==> config.mk <==
export PLATFORM = ihp-sg13g2
export DESIGN_NAME = cntr_cmd_seq
export DESIGN_NICKNAME = d
export VERILOG_FILES = /design/src/rtl/cntr_pkg.sv /design/src/rtl/cmd_fifo.sv /design/src/rtl/cntr_cmd_seq.sv
export SDC_FILE = /design/constraint.sdc
export NUM_CORES = 1
export LEC_CHECK = 0
export ABC_AREA = 1
export BUFFER_PORTS_ARGS = -buffer_cell sg13g2_buf_2
export CAP_MARGIN = 10
export CORE_UTILIZATION = 55
export CTS_CLUSTER_SIZE = 4
export DETAILED_ROUTE_END_ITERATION = 10
export GPL_ROUTABILITY_DRIVEN = 0
export PLACE_DENSITY = 0.79
export REMOVE_ABC_BUFFERS = 1
export SLEW_MARGIN = 25
export SYNTH_ARGS = -nofsm -noshare
export SYNTH_HDL_FRONTEND = slang
export SYNTH_SLANG_ARGS = --single-unit
export TNS_END_PERCENT = 20
==> constraint.sdc <==
create_clock -name clk -period 1.3 [get_ports clk]
set_input_delay 0.195 -clock clk [delete_from_list [all_inputs] [get_ports clk]]
set_output_delay 0.195 -clock clk [all_outputs]
set_load 0.02 [all_outputs]
==> src/rtl/cntr_pkg.sv <==
// Shared types for the counter command sequencer: opcodes, the command word
// and the issue FSM states.
package cntr_pkg;

  localparam int CNTR_W = 8;

  typedef enum logic [1:0] {
    OP_NOP       = 2'b00,
    OP_INC       = 2'b01,
    OP_LD        = 2'b10,
    OP_INC_BURST = 2'b11
  } cmd_op_t;

  typedef struct packed {
    cmd_op_t            op;
    logic [CNTR_W-1:0]  data;
  } cmd_t;

  localparam int CMD_W = $bits(cmd_t);

  typedef enum logic {
    S_IDLE  = 1'b0,
    S_BURST = 1'b1
  } seq_state_t;

endpackage

==> src/rtl/cmd_fifo.sv <==
// Command FIFO: DEPTH entries (power of two). An overflowing push or an
// underflowing pop is ignored.
module cmd_fifo
  import cntr_pkg::*;
#(
  parameter int DEPTH = 4,
  localparam int AW = $clog2(DEPTH),
  localparam int LW = AW + 1
) (
  input  logic              clk,
  input  logic              rst,
  input  logic              push,
  input  logic              pop,
  input  logic [CMD_W-1:0]  wdata,
  output logic [CMD_W-1:0]  rdata,
  output logic              full,
  output logic              empty,
  output logic [LW-1:0]     level
);

  localparam logic [LW-1:0] FULL_LVL = LW'(DEPTH);

  logic [CMD_W-1:0] mem [DEPTH];
  logic [AW-1:0]    wr_ptr;
  logic [AW-1:0]    rd_ptr;
  logic             do_push;
  logic             do_pop;

  assign full    = (level == FULL_LVL);
  assign empty   = (level == '0);
  assign do_push = push && !full;
  assign do_pop  = pop && !empty;
  assign rdata   = mem[rd_ptr];

  // Pointers wrap naturally because DEPTH is a power of two.
  always_ff @(posedge clk) begin
    if (!rst) begin
      wr_ptr <= '0;
      rd_ptr <= '0;
      level  <= '0;
    end else begin
      if (do_push) wr_ptr <= wr_ptr + 1'b1;
      if (do_pop)  rd_ptr <= rd_ptr + 1'b1;
      case ({do_push, do_pop})
        2'b10:   level <= level + 1'b1;
        2'b01:   level <= level - 1'b1;
        default: level <= level;
      endcase
    end
  end

  always_ff @(posedge clk) begin
    if (do_push) mem[wr_ptr] <= wdata;
  end

endmodule

==> src/rtl/cntr_cmd_seq.sv <==
// Command sequencer: queues NOP/INC/LD/INC_BURST commands and issues ld/inc
// strobes to a downstream counter. Define CNTR_CMD_BURST_EN for burst support.
module cntr_cmd_seq
  import cntr_pkg::*;
#(
  parameter int DEPTH = 4,
  localparam int LW = $clog2(DEPTH) + 1
) (
  input  logic               clk,
  input  logic               rst,
  input  logic               cmd_valid,
  output logic               cmd_ready,
  input  logic [1:0]         cmd_op,
  input  logic [CNTR_W-1:0]  cmd_data,
  output logic               ld,
  output logic               inc,
  output logic [CNTR_W-1:0]  data_in,
  output logic               busy,
  output logic [LW-1:0]      fifo_level
);

  logic             full;
  logic             empty;
  logic             push;
  logic             pop;
  logic [CMD_W-1:0] head_raw;
  cmd_t             head;
  cmd_t             wr_cmd;

  assign cmd_ready = !full && rst;
  assign push      = cmd_valid && cmd_ready;
  assign wr_cmd    = '{op: cmd_op_t'(cmd_op), data: cmd_data};
  assign head      = head_raw;

  cmd_fifo #(.DEPTH(DEPTH)) u_fifo (
    .clk   (clk),
    .rst   (rst),
    .push  (push),
    .pop   (pop),
    .wdata (wr_cmd),
    .rdata (head_raw),
    .full  (full),
    .empty (empty),
    .level (fifo_level)
  );

`ifdef CNTR_CMD_BURST_EN
  seq_state_t        state;
  logic [CNTR_W-1:0] burst_cnt;

  assign pop  = (state == S_IDLE) && !empty;
  assign busy = !empty || (state == S_BURST);
`else
  assign pop  = !empty;
  assign busy = !empty;
`endif

  always_ff @(posedge clk) begin
    if (!rst) begin
      ld      <= 1'b0;
      inc     <= 1'b0;
      data_in <= '0;
`ifdef CNTR_CMD_BURST_EN
      state     <= S_IDLE;
      burst_cnt <= '0;
`endif
    end else begin
      ld  <= 1'b0;
      inc <= 1'b0;
`ifdef CNTR_CMD_BURST_EN
      // burst_cnt holds pulses still owed after the current one.
      if (state == S_BURST) begin
        inc       <= 1'b1;
        burst_cnt <= burst_cnt - 1'b1;
        if (burst_cnt == CNTR_W'(1)) state <= S_IDLE;
      end else
`endif
      if (pop) begin
        case (head.op)
          OP_INC: inc <= 1'b1;
          OP_LD: begin
            ld      <= 1'b1;
            data_in <= head.data;
          end
          OP_INC_BURST: begin
`ifdef CNTR_CMD_BURST_EN
            if (head.data != '0) begin
              inc       <= 1'b1;
              burst_cnt <= head.data - 1'b1;
              if (head.data != CNTR_W'(1)) state <= S_BURST;
            end
`else
            inc <= 1'b1;
`endif
          end
          default: ;
        endcase
      end
    end
  end

endmodule
==> results of run 1 <==
## metal layers
layer | share of wire, % | routed length (um) | track usage (%)
Metal5 | 0 | 0 | 0
Metal4 | 1.1 | 91 | 0
Metal3 | 44 | 3550 | 11.3
Metal2 | 55 | 4380 | 16.8
## through the flow
stage	utilization [%]	hold WS [ns]	TNS, ns	power [mW]
after floorplan	-	0.268	-3.20	3.11
after global routing	70.8	0.0135	-0.0366	4.87
after detailed placement	65.8	0.282	0	3.25
final	70.8	0.0357	0	4.70
after CTS	70.6	0.0206	0	4.71
after global placement	65.8	0.276	0	3.24
## worst max-delay path, delay by kind of cell (launching register included)
family / cells / cell delay, ns
AO/OA/AOI/OAI: 2 / 0.18
flip-flops: 1 / 0.23
buffers and inverters: 2 / 0.22
AND/OR/NAND/NOR: 3 / 0.43
## worst paths after layout
kind                          from               end  slack, ns  depth (start not counted)
setup / recovery   u_fifo.level[1]  u_fifo.mem[2][3]       0.12                          7
hold / removal           cmd_op[1]  u_fifo.mem[0][9]       0.04                          3
setup reg to reg   u_fifo.level[1]  u_fifo.mem[2][3]       0.12                          7
hold reg to reg   u_fifo.mem[3][3]  u_fifo.mem[3][3]       0.29                          2
## power groups by stage
stage | Clock [mW] | Combinational [mW] | Sequential (mW)
global placement | 0 | 0.382 | 2.85
detailed placement | 0 | 0.393 | 2.86
finish | 1.46 | 0.401 | 2.84
global route | 1.56 | 0.458 | 2.85
floorplan | 0 | 0.266 | 2.85
CTS | 1.48 | 0.396 | 2.84
## kinds of logic after synthesis
family / share of synthesized area (%)
DFF: 57.3
and+or+nand+nor: 26.6
AOI/OAI and AO/OA: 8.85
buffers and inverters: 7.08
other: 0.144
## state kept, by name, summed over array words and instances (netlist names), named ones only
name           count
u_fifo.wr_ptr      2
u_fifo.mem        40
u_fifo.level       3
data_in            8
inc                1
ld                 1
u_fifo.rd_ptr      2
## cell usage after synthesis
library cell      n
sg13g2_a21oi_1   12
sg13g2_a21oi_2    2
sg13g2_buf_1      5
sg13g2_buf_16     2
sg13g2_buf_2      6
sg13g2_buf_4      2
sg13g2_buf_8      1
sg13g2_dfrbpq_1  59
sg13g2_inv_1     18
sg13g2_inv_2      1
sg13g2_inv_8      1
sg13g2_nand2_1   48
sg13g2_nand2_2    3
sg13g2_nand2b_1  10
sg13g2_nand3_1   11
sg13g2_nor2_1    56
sg13g2_nor2_2     1
sg13g2_nor2b_1    1
sg13g2_nor2b_2    8
sg13g2_nor3_1    27
sg13g2_o21ai_1   34
sg13g2_tiehi      1
## timing repair
item                                    CTS  global route
resized for setup                         0             4
hold buffers                              0             0
endpoints found under the hold margin     0             0
endpoints found under the setup margin    0             7
## final cells by class
cell class / instances / area, sq um
clock buffer: 17 / 392
multi-input combinational: 213 / 1800
sequential: 59 / 2890
clock inverter: 5 / 27.2
tie: 59 / 428
timing repair buffer: 54 / 472
fill: 422 / 2530
inverter: 20 / 123
## layout by cell type, fill, tap and decap left out, drive strengths merged
| master | synthesis | layout |
|---|---|---|
| dfrbpq | 59 | 59 |
| nand3 | 11 | 11 |
| nor2 | 57 | 57 |
| o21ai | 34 | 34 |
| nor3 | 27 | 27 |
| tiehi | 1 | 59 |
| nand2 | 51 | 51 |
| inv | 20 | 25 |
| a21oi | 14 | 14 |
| buf | 16 | 71 |
| nand2b | 10 | 10 |
| nor2b | 9 | 9 |
==> flow_results.org, run 1 <==
** STA
- After layout, the worst path uses 90.6% of the clock period.
- Static timing analysis puts the maximum clock frequency at 849 MHz.
- Final count of negative-setup-slack endpoints :: 0
- Unrepaired setup endpoints after global routing :: true
- Final Hold Fails :: 0
- Counting I/O delays and the setup requirement, the final critical path takes 1.18 ns.
- Clock skew on the completed layout was measured at 0.00406 ns.
- At the pin with the least slew margin, the transition time is 0.271 ns.
- Number of pins exceeding their max-slew limit in the final report :: 0
- Pins over their fanout limit :: 1
- Worst setup margin :: 0.122 ns
- Measured against its own limit, the worst slew margin works out to 89.2%.

** Pwr
- Sequential share of power :: 60.5%
- For this design the ratio of total power to cell area is 766 mW/mm^2.
- Switching share of power :: 17.9%
- Internal Power :: 3.86 mW
- Per report_power, the clock group accounts for 31.0% of the total.
- Leakage :: 191 nW
- Combinational share of power :: 8.5%
- The analysis attributes to net switching a power of 0.840 mW.
- Across the VDD grid, the largest voltage drop is 7820 uV.

** Yosys
- Ranked by total cell area, the synthesized netlist is headed by sg13g2_dfrbpq_1 57%, sg13g2_nor2_1 8.1%, sg13g2_nand2_1 6.9%.
- In this run, synthesis produced a sequential element count of 59.
- Post-synthesis instance area :: 0.00505 sq mm
- Cell type with the highest aggregate area in the netlist :: sg13g2_dfrbpq_1
- Number of distinct library cells after synthesis :: 22
- The share of synthesized area in the top cell type comes to 57.3%.
- Number of warnings issued by yosys :: 1
- Averaged over all synthesized cells, the footprint is 16.3 sq um.
- Proportion of synthesized chip area in sequential cells :: 57.3%
- Number of cells produced by synthesis :: 309

** Floorplan
- Die height :: 131 um
- Die width :: 131 um
- Once the floorplan was initialized, standard cells occupied 58.2% of the core.
- The floorplan step defined a die boundary enclosing 0.0171 sq mm.
- Site Rows :: 24
- Number of I/O pins :: 28
- Number of well taps :: 0
- Core region area :: 0.00867 sq mm

** Clock tree
- TritonCTS buffer count :: 17
- For this design, the sink count on the clock tree is 59.
- Register clock-pin slew on the reported worst setup and hold paths :: 0.03 ns
- TritonCTS built the clock tree.
- Clock network latency to the later pin of the worst-skew pair :: 0.33 ns
- Post-CTS repair timing setup buffer count :: 0
- Clock tree synthesis selected as its root buffer the cell sg13g2_buf_4.
- The longest clock path from root to sink contains 2 buffers.
- CTS H-Tree Depth :: 4

** Route
- For this block, the via count after detailed routing is 2208.
- Via density per instance :: 5.17
- In this run, the number of DRC markers left after iteration 0 of detailed routing was 67.
- Post-detailed-route count of antenna-violating nets :: 0
- After detailed routing, the number of remaining DRC violations is 0.
- After detailed routing, the average wire length per cell comes to 18.8 um.
- Drt first pass iters :: 4
- The routed design has 8030 um of wire.

** Final layout
- Once layout is complete, the cells apart from fillers number 427.
- Net count reported at finish :: 437
- From synthesis to final layout, the design area changed by 21.5%.
- Finished layout cell area :: 0.00613 sq mm
- Antenna diode instance count :: 0
- Proportion of layout cells with a drive suffix above 1 :: 15.9%

** Placement
- Including well taps, the total number of placed cells is 405.
- Once detailed placement completed, the half-perimeter wirelength came to 6070 um.
- Summing all placed instances gives a cell area of 0.00570 sq mm.
- DP Worst Slack :: 0.111 ns
- In this run the tool buffered the top-level ports with 27 buffer cells.

** Global route
- Entering global routing, the biggest net connects 17 pins.
- Aggregate global-route resource usage :: 6.83%
- Summed over all layers, the global routing overflow is 0.
- The first global-routing pass estimated 13000 um of wire.
- The number of antenna violations at the first check in global routing is 0.
- The via count of the first global-routing pass was 2322.

** Worst hold path
- The worst hold path belongs to the class in2reg.

** Critical path
- Arrival time worst endpoint :: 1.38 ns
- STA classifies the critical path endpoint as a flop.
- Delay of the slowest cell on the worst path :: 0.24 ns
- Worst setup SP type :: flop
- Of all nets on the critical path, the largest fanout is 8.
- At the worst endpoint, the required time is 1.50 ns.
- Worst Setup Path Type :: reg2reg
- On the critical path, the stage with the largest delay is an instance of sg13g2_nand3_1.
- Ordered list of cells on the worst path :: nor2_1 -> a21oi_2 -> nand2_2 -> inv_1 -> nand3_1 -> buf_8 -> o21ai_1

** Flow run
- Across the run, the number of max-cap violations was 0.

** Run status
- The run finished, with violations left.
- Failing checks :: max-fanout violations
Power figures use the tool's default switching activity.
==> run 2, diff against run 1 <==
--- a/config.mk
+++ b/config.mk
@@ -8,7 +8,7 @@
 export ABC_AREA = 1
 export BUFFER_PORTS_ARGS = -buffer_cell sg13g2_buf_2
 export CAP_MARGIN = 10
-export CORE_UTILIZATION = 55
+export CORE_UTILIZATION = 52
 export CTS_CLUSTER_SIZE = 4
 export DETAILED_ROUTE_END_ITERATION = 10
 export GPL_ROUTABILITY_DRIVEN = 0
==> constraint.sdc (replaced) <==
create_clock -name clk -period 1 [get_ports clk]
set_input_delay 0.15 -clock clk [delete_from_list [all_inputs] [get_ports clk]]
set_output_delay 0.15 -clock clk [all_outputs]
set_load 0.02 [all_outputs]
==> flow_results.org, run 2 (same netlist as run 1, synthesis figures left out) <==
** Run status
- The flow ran to the end, but the final reports show violations.
- Failing checks :: max-fanout violations, negative setup slack

** Floorplan
- Effective utilization at floorplan :: 54.5% (-3.7 points)
- The tapcell count is 0 (unchanged).
- Die footprint :: 0.0178 sq mm (+4.2%)
- The standard cell core area was 0.00925 sq mm (+6.8%).
- Site Rows :: 25 (+4.2%)
- The chip height came to 134 um (+2.1%).
- The number of top-level pins came to 28 (unchanged).
- The overall die width is 134 um (+2.1%).

** Critical path
- Maximum fanout encountered on the critical timing path :: 2 (-6)
- The worst setup path is captured at a primary output.
- The critical path starts at u_fifo.level[0].
- The worst path buffer plus inverter count is 4 (+2).
- By instance count, the cell type seen most on the critical path is sg13g2_buf_8.
- The depth of the most critical reg-to-reg path came to 9 (+2).
- On the critical path, the stage with the largest delay is an instance of sg13g2_dfrbpq_2.
- Top Family by Delay on Critical Path :: buffers and inverters
- Req. time, crit path :: 0.85 ns (-0.65 ns)
- Crit Reg-Reg Endpoint :: u_fifo.mem[2][3]
- The slack of the worst reg-to-reg path is -0.05 ns (-0.18 ns).
- The setup path with the least slack is of type reg2out.
- The critical path ends at busy.
- Delay of the slowest cell on the worst path :: 0.20 ns (-0.04 ns)
- Levels on crit path :: 5 (-2)
- R2R Path Start :: u_fifo.level[0]
- Arrival time worst endpoint :: 0.90 ns (-0.48 ns)
- Worst setup SP type :: flop
- Traced cell by cell, the critical path runs through buf_8 -> nor3_2 -> buf_2 -> inv_4 -> buf_8.

** STA
- Final worst path period need :: 1.05 ns
- Worst setup margin :: -0.0541 ns (-0.176 ns)
- Max Clock Freq :: 949 MHz
- The worst setup skew after layout was 0.00304 ns (-0.00102 ns).
- Final period utilization :: 105%
- Worst slew margin :: 92.2% (+3.0 points)
- The worst hold slack was 0.0459 ns (+0.0101 ns).
- Setup repair after global routing could not meet its margin everywhere.
- Final Hold Fails :: 0 (unchanged)
- Final count of negative-setup-slack endpoints :: 22 (+22)
- The total count of max-transition violations in the final report was 0 (unchanged).
- The max-fanout violation count is 1 (unchanged).
- Transition at the pin with the smallest max-transition slack :: 0.195 ns (-0.0759 ns)

** Final layout
- Antenna diode instance count :: 0 (unchanged)
- Counting flops per register, the top entry is u_fifo.mem.
- The final core utilization came to 71.9% (+1.1 points).
- Number of filler cells placed in the layout :: 427 (+1.2%)
- The total number of nets in the final design came to 467 (+6.9%).
- Largest register FFs :: 40 (unchanged)
- In the final layout, the registers with the most flip-flops are u_fifo.mem (40), data_in (8), u_fifo.level (3).
- Commonest non-fill, non-tap cell in the layout :: sg13g2_tiehi
- The count of non-filler cells in the finished layout is 457 (+7.0%).
- Proportion of layout cells with a drive suffix above 1 :: 23.2% (+7.3 points)
- Commonest cells after routing, fill and taps aside :: 59 x sg13g2_tiehi, 55 x sg13g2_dfrbpq_1, 53 x sg13g2_nor2_1
- Compared with the post-synthesis result, the final layout area differs by 31.8%.

** Global route
- The first-pass GRT wire length came to 13900 um (+7.6%).
- Number of global-route vias before repair :: 2393 (+3.1%)
- Aggregate global-route resource usage :: 7.14% (+0.31 points)
- The largest net degree at the start of global routing was 17 (unchanged).
- The number of antenna violations at the first check in global routing came to 0 (unchanged).
- The total congestion overflow after global routing came to 0 (unchanged).

** Pwr
- Leakage :: 205 nW (+7.6%)
- The power per unit of standard cell area came to 932 mW/mm^2 (+22%).
- Net switching power figure :: 1.12 mW (+33%)
- The switching share of power came to 18.0% (+0.11 points).
- Sequential share of power :: 59.7% (-0.8 points)
- The share of total power in the clock network is 30.6% (-0.4 points).
- The total power is 6.20 mW (+32%).
- Combinational share of power :: 9.8% (+1.3 points)
- The highest ir drop seen on vdd came to 6120 uV (-22%).
- Internal Power :: 5.08 mW (+32%)

** Route
- The routed length on Metal4 is 189 um (+110%).
- Via density per instance :: 5.05 (-2.4%)
- The total number of vias was 2307 (+4.5%).
- Average detailed-routed wire length per instance :: 18.7 um (-0.28%)
- Aggregate routed wire length :: 8570 um (+6.7%)
- Drt first pass iters :: 4 (unchanged)
- The wire length on Metal2 was 4830 um (+10%).
- Detailed router's first-iteration violation count :: 138 (+110%)
- Post-detailed-route count of antenna-violating nets :: 0 (unchanged)
- Sum of Metal3 wire segment lengths after detailed routing :: 3540 um (-0.23%)
- # DRC :: 0 (unchanged)

** Worst hold path
- In this run the most critical hold path is launched from cmd_op[0].
- The worst hold path belongs to the class in2reg.

** Placement
- DP Worst Slack :: -0.116 ns (-0.228 ns)
- The count of placed standard cells including taps is 421 (+4.0%).
- The count of input and output buffers came to 27 (unchanged).
- Post-detailed-placement half-perimeter wirelength :: 6300 um (+3.8%)

** Clock tree
- Clock network latency to the later pin of the worst-skew pair :: 0.33 ns (about the same)
- Clock sinks :: 59 (unchanged)
- TritonCTS buffer count :: 17 (unchanged)
- The tree is rooted in a sg13g2_buf_4.
- The largest buffer count on any clock path came to 2 (unchanged).
- CTS H-Tree Depth :: 4 (unchanged)
- TritonCTS built the clock tree.
- The clock-pin slew reported for the worst setup and hold paths after clock tree synthesis came to 0.03 ns (about the same).

** Flow run
- The total of max-cap violations was 0 (unchanged).
==> run 2: cell count changes in the layout (fill, tap and decap cells not counted), moves of 5 or more <==
cell and delta:
sg13g2_buf_1 +5, sg13g2_buf_2 +5, sg13g2_buf_4 +9, sg13g2_buf_8 +10
==> run 2: area by class of cell <==
class                   count  area (sq um)  area share, %
clock buffers              17           392           5.89
inverters                  20           136           2.05
tie cells                  59           428           6.44
multi-input cells         213          1830           27.6
flip-flops and latches     59          2900           43.6
clock inverters             5          27.2          0.409
repair buffers             84           936           14.1
==> run 2: through the flow <==
step	TNS (ns)	instance area, sq um
final	-0.632	6650
after global placement	-0.783	5930
after floorplan	-16.92	5230
after global routing	-3.45	6650
after detailed placement	-1.58	5930
after CTS	-0.258	6520
==> run 2: worst min-delay path: stages <==
cell and delay [ns]:
sg13g2_buf_2 0.06, sg13g2_inv_1 0.07, sg13g2_a21oi_1 0.07
==> run 2: power groups by stage <==
stage                     Combinational [mW]  Sequential [mW]  Clock, mW
after floorplan                        0.346             3.70          0
after global placement                 0.525             3.72          0
after detailed placement               0.544             3.72          0
after CTS                              0.576             3.69       1.92
after global routing                   0.685             3.72       2.04
final                                  0.606             3.70       1.89
==> run 2: worst min-delay path by stage <==
stage | end | cells past startpoint
after floorplan | data_in[0] | 2
after global placement | u_fifo.mem[2][9] | 2
after detailed placement | u_fifo.mem[2][8] | 2
final | u_fifo.mem[0][8] | 3
after global routing | u_fifo.mem[2][6] | 3
after CTS | u_fifo.mem[0][8] | 3
==> run 2: per-layer routing <==
| metal | vias to the layer above | part of all wire, % | track usage [%] |
|---|---|---|---|
| Metal1 | 1280 | - | - |
| Metal2 | 992 | 56 | 18.9 |
| Metal3 | 35 | 41 | 10.7 |
| Metal4 | 0 | 2.2 | 0 |
| Metal5 | - | 0 | 0 |
==> run 2: what timing repair did <==
item	CTS	global route
endpoints found under the setup margin	32	56
hold endpoints to repair	1	0
gates resized for setup	20	17
hold buffers	1	0
pin swaps	2	5
setup buffers	9	4
==> run 3, diff against run 2 <==
--- a/config.mk
+++ b/config.mk
@@ -8,7 +8,7 @@
 export ABC_AREA = 1
 export BUFFER_PORTS_ARGS = -buffer_cell sg13g2_buf_2
 export CAP_MARGIN = 10
-export CORE_UTILIZATION = 52
+export CORE_UTILIZATION = 55
 export CTS_CLUSTER_SIZE = 4
 export DETAILED_ROUTE_END_ITERATION = 10
 export GPL_ROUTABILITY_DRIVEN = 0
==> constraint.sdc (replaced) <==
create_clock -name clk -period 1.1 [get_ports clk]
set_input_delay 0.165 -clock clk [delete_from_list [all_inputs] [get_ports clk]]
set_output_delay 0.165 -clock clk [all_outputs]
set_load 0.02 [all_outputs]
==> flow_results.org, run 3 (same netlist as run 1, synthesis figures left out) <==
** Clock tree
- The clock-pin slew reported for the worst setup and hold paths after clock tree synthesis was 0.03 ns (about the same).
- Hold-fix buffers at CTS :: 0 (-1)
- Clock Tree Buf Depth :: 2 (unchanged)
- CTS placed an instance of sg13g2_buf_4 at the clock tree root.
- TritonCTS built the clock tree.
- The clock latency reported for the late side of the worst-skew pair came to 0.33 ns (about the same).
- TritonCTS buffer count :: 17 (unchanged)
- Clock sinks :: 59 (unchanged)
- CTS H-Tree Depth :: 4 (unchanged)

** Global route
- Antenna violations before repair :: 0 (unchanged)
- Aggregate global-route resource usage :: 7.19% (+0.049 points)
- First-pass GRT wire length :: 13800 um (-1.3%)
- The largest net degree at the start of global routing came to 17 (unchanged).
- Global-route track usage on Metal3 :: 10.3% (-0.43 points)
- Most crowded layer after global routing :: Metal2
- Number of global-route vias before repair :: 2310 (-3.5%)
- The Metal2 layer usage reported by global route was 19.7% (+0.88 points).
- Overflow left after global routing :: 0 (unchanged)
- The Metal4 layer usage reported by global route came to 0% (unchanged).

** Final layout
- Largest register FFs :: 40 (unchanged)
- The share of layout cells above drive strength 1 is 19.1% (-4.1 points).
- The count of non-filler cells in the finished layout came to 440 (-3.7%).
- The largest registers in the layout are u_fifo.mem (40), data_in (8), u_fifo.level (3).
- Signed area change from the synthesized netlist to the final layout :: 26.1%
- Register containing the most flip-flops in the final layout :: u_fifo.mem
- The number of fillers in the final layout is 407 (-4.7%).
- Commonest non-fill, non-tap cell in the layout :: sg13g2_tiehi
- The top cell types in the final layout, fill and taps aside, are 59 x sg13g2_tiehi, 57 x sg13g2_dfrbpq_1, 56 x sg13g2_nor2_1.
- Antenna diode instance count :: 0 (unchanged)
- Net count reported at finish :: 450 (-3.6%)

** STA
- The slew at the pin closest to its max-slew limit was 0.189 ns (-0.00622 ns).
- Smallest hold slack :: 0.0281 ns (-0.0178 ns)
- The total setup violations reported at the end of the flow is 0 (-100%).
- Worst slew margin :: 92.5% (+0.25 points)
- Derived from the worst setup path, the maximum achievable clock frequency is 957 MHz.
- Counting I/O delays and the setup requirement, the final critical path takes 1.04 ns.
- The post-layout worst setup margin was 0.0554 ns (+0.110 ns).
- The total count of max-transition violations in the final report was 0 (unchanged).
- The count of endpoints failing hold in the final timing report is 0 (unchanged).
- Final period utilization :: 95.0%
- Pins over their fanout limit :: 1 (unchanged)
- Unrepaired setup endpoints after global routing :: true
- Worst Clk Skew :: 0.00199 ns (-0.00105 ns)

** Floorplan
- The overall die width is 131 um (-2.0%).
- Core region area :: 0.00867 sq mm (-6.4%)
- Die footprint :: 0.0171 sq mm (-4.0%)
- The cell row count was 24 (-4.0%).
- Number of well taps :: 0 (unchanged)
- Effective utilization at floorplan :: 58.2% (+3.7 points)
- The number of top-level pins was 28 (unchanged).
- Die height :: 131 um (-2.0%)

** Route
- Via density per instance :: 5.18 (+2.7%)
- The mean routed wirelength per cell was 19.1 um (+2.1%).
- The overall routed net length came to 8420 um (-1.7%).
- # DRC :: 0 (unchanged)
- Vias after detailed routing :: 2281 (-1.1%)
- Detailed router's first-iteration violation count :: 139 (+0.72%)
- Drt first pass iters :: 5 (+1)
- The number of nets with antenna violations after detailed routing was 0 (unchanged).

** Critical path
- The largest driver fanout on the critical path is 6 (+4).
- Req. time, crit path :: 1.31 ns (+0.46 ns)
- The worst setup path is captured at a flop.
- The arrival time at the worst endpoint came to 1.25 ns (+0.35 ns).
- The slack of the worst reg-to-reg path is 0.06 ns (+0.11 ns).
- By startpoint and endpoint, the worst setup path is classified as reg2reg.
- Worst setup SP type :: flop

** Placement
- The count of input and output buffers came to 27 (unchanged).
- The HPWL after detailed placement is 6290 um (-0.15%).
- Number of placed cells counting well taps :: 408 (-3.1%)
- DP Worst Slack :: -0.00760 ns (+0.109 ns)

** Worst hold path
- Hold/Removal Path Class :: in2reg

** Pwr
- Overall power after layout :: 5.59 mW (-9.9%)
- Leakage :: 182 nW (-12%)
- The highest ir drop seen on vdd was 5560 uV (-9.1%).
- Power density over the cells :: 878 mW/mm^2 (-5.8%)

** Run status
- The final reports fail on max-fanout violations.
- The run finished, with violations left.

** Flow run
- Total of max-cap violations :: 0 (unchanged)
-- run 3: worst max-delay path, stage by stage (launching register included) --
cell	delay, ns
sg13g2_dfrbpq_2	0.22
sg13g2_inv_4	0.06
sg13g2_nand2_1	0.04
sg13g2_nand3_1	0.13
sg13g2_a21oi_2	0.12
sg13g2_nand2_2	0.10
sg13g2_buf_4	0.10
sg13g2_nand2b_1	0.05
sg13g2_nor2b_2	0.10
-- run 3: timing repair --
action,CTS,global route
setup buffers,1,9
endpoints found under the hold margin,0,0
gates resized for setup,1,16
pin swaps,1,4
endpoints found under the setup margin,1,47
-- run 3: power by group --
group / switching (mW) / internal [mW] / total, mW
Sequential: 0.0968 / 3.26 / 3.36
Combinational: 0.296 / 0.217 / 0.513
Clock: 0.610 / 1.11 / 1.72
Total: 1.00 / 4.58 / 5.59
-- run 3: final timing paths --
kind,start,to,cells past startpoint
max,flop,data_in[5],8
min,cmd_op[1],u_fifo.mem[0][9],3
max reg2reg,flop,data_in[5],8
min reg2reg,u_fifo.mem[2][3],u_fifo.mem[2][3],2
-- run 3: area by class of cell --
class                           count  area [sq um]  area share, %
Inverter                           20           129           2.03
Timing Repair Buffer               67           684           10.8
Tie cell                           59           428           6.73
Multi-Input combinational cell    213          1810           28.4
Clock inverter                      5          27.2          0.428
Clock buffer                       17           392           6.16
Sequential cell                    59          2890           45.5
-- run 3: routing by layer --
layer,vias to the layer above,share of wire [%],wire length (um)
Metal3,35,40,3400
Metal5,-,0,0
Metal1,1246,-,-
Metal4,0,1.7,147
Metal2,1000,58,4870
-- run 3: stage by stage --
step,TNS [ns],util [%],area (sq um)
after detailed placement,-0.0149,66.7,5780
after floorplan,-11.92,-,5230
after global placement,0,66.7,5780
after CTS,0,71.7,6220
after global routing,-0.130,73.4,6360
final,0,73.4,6360
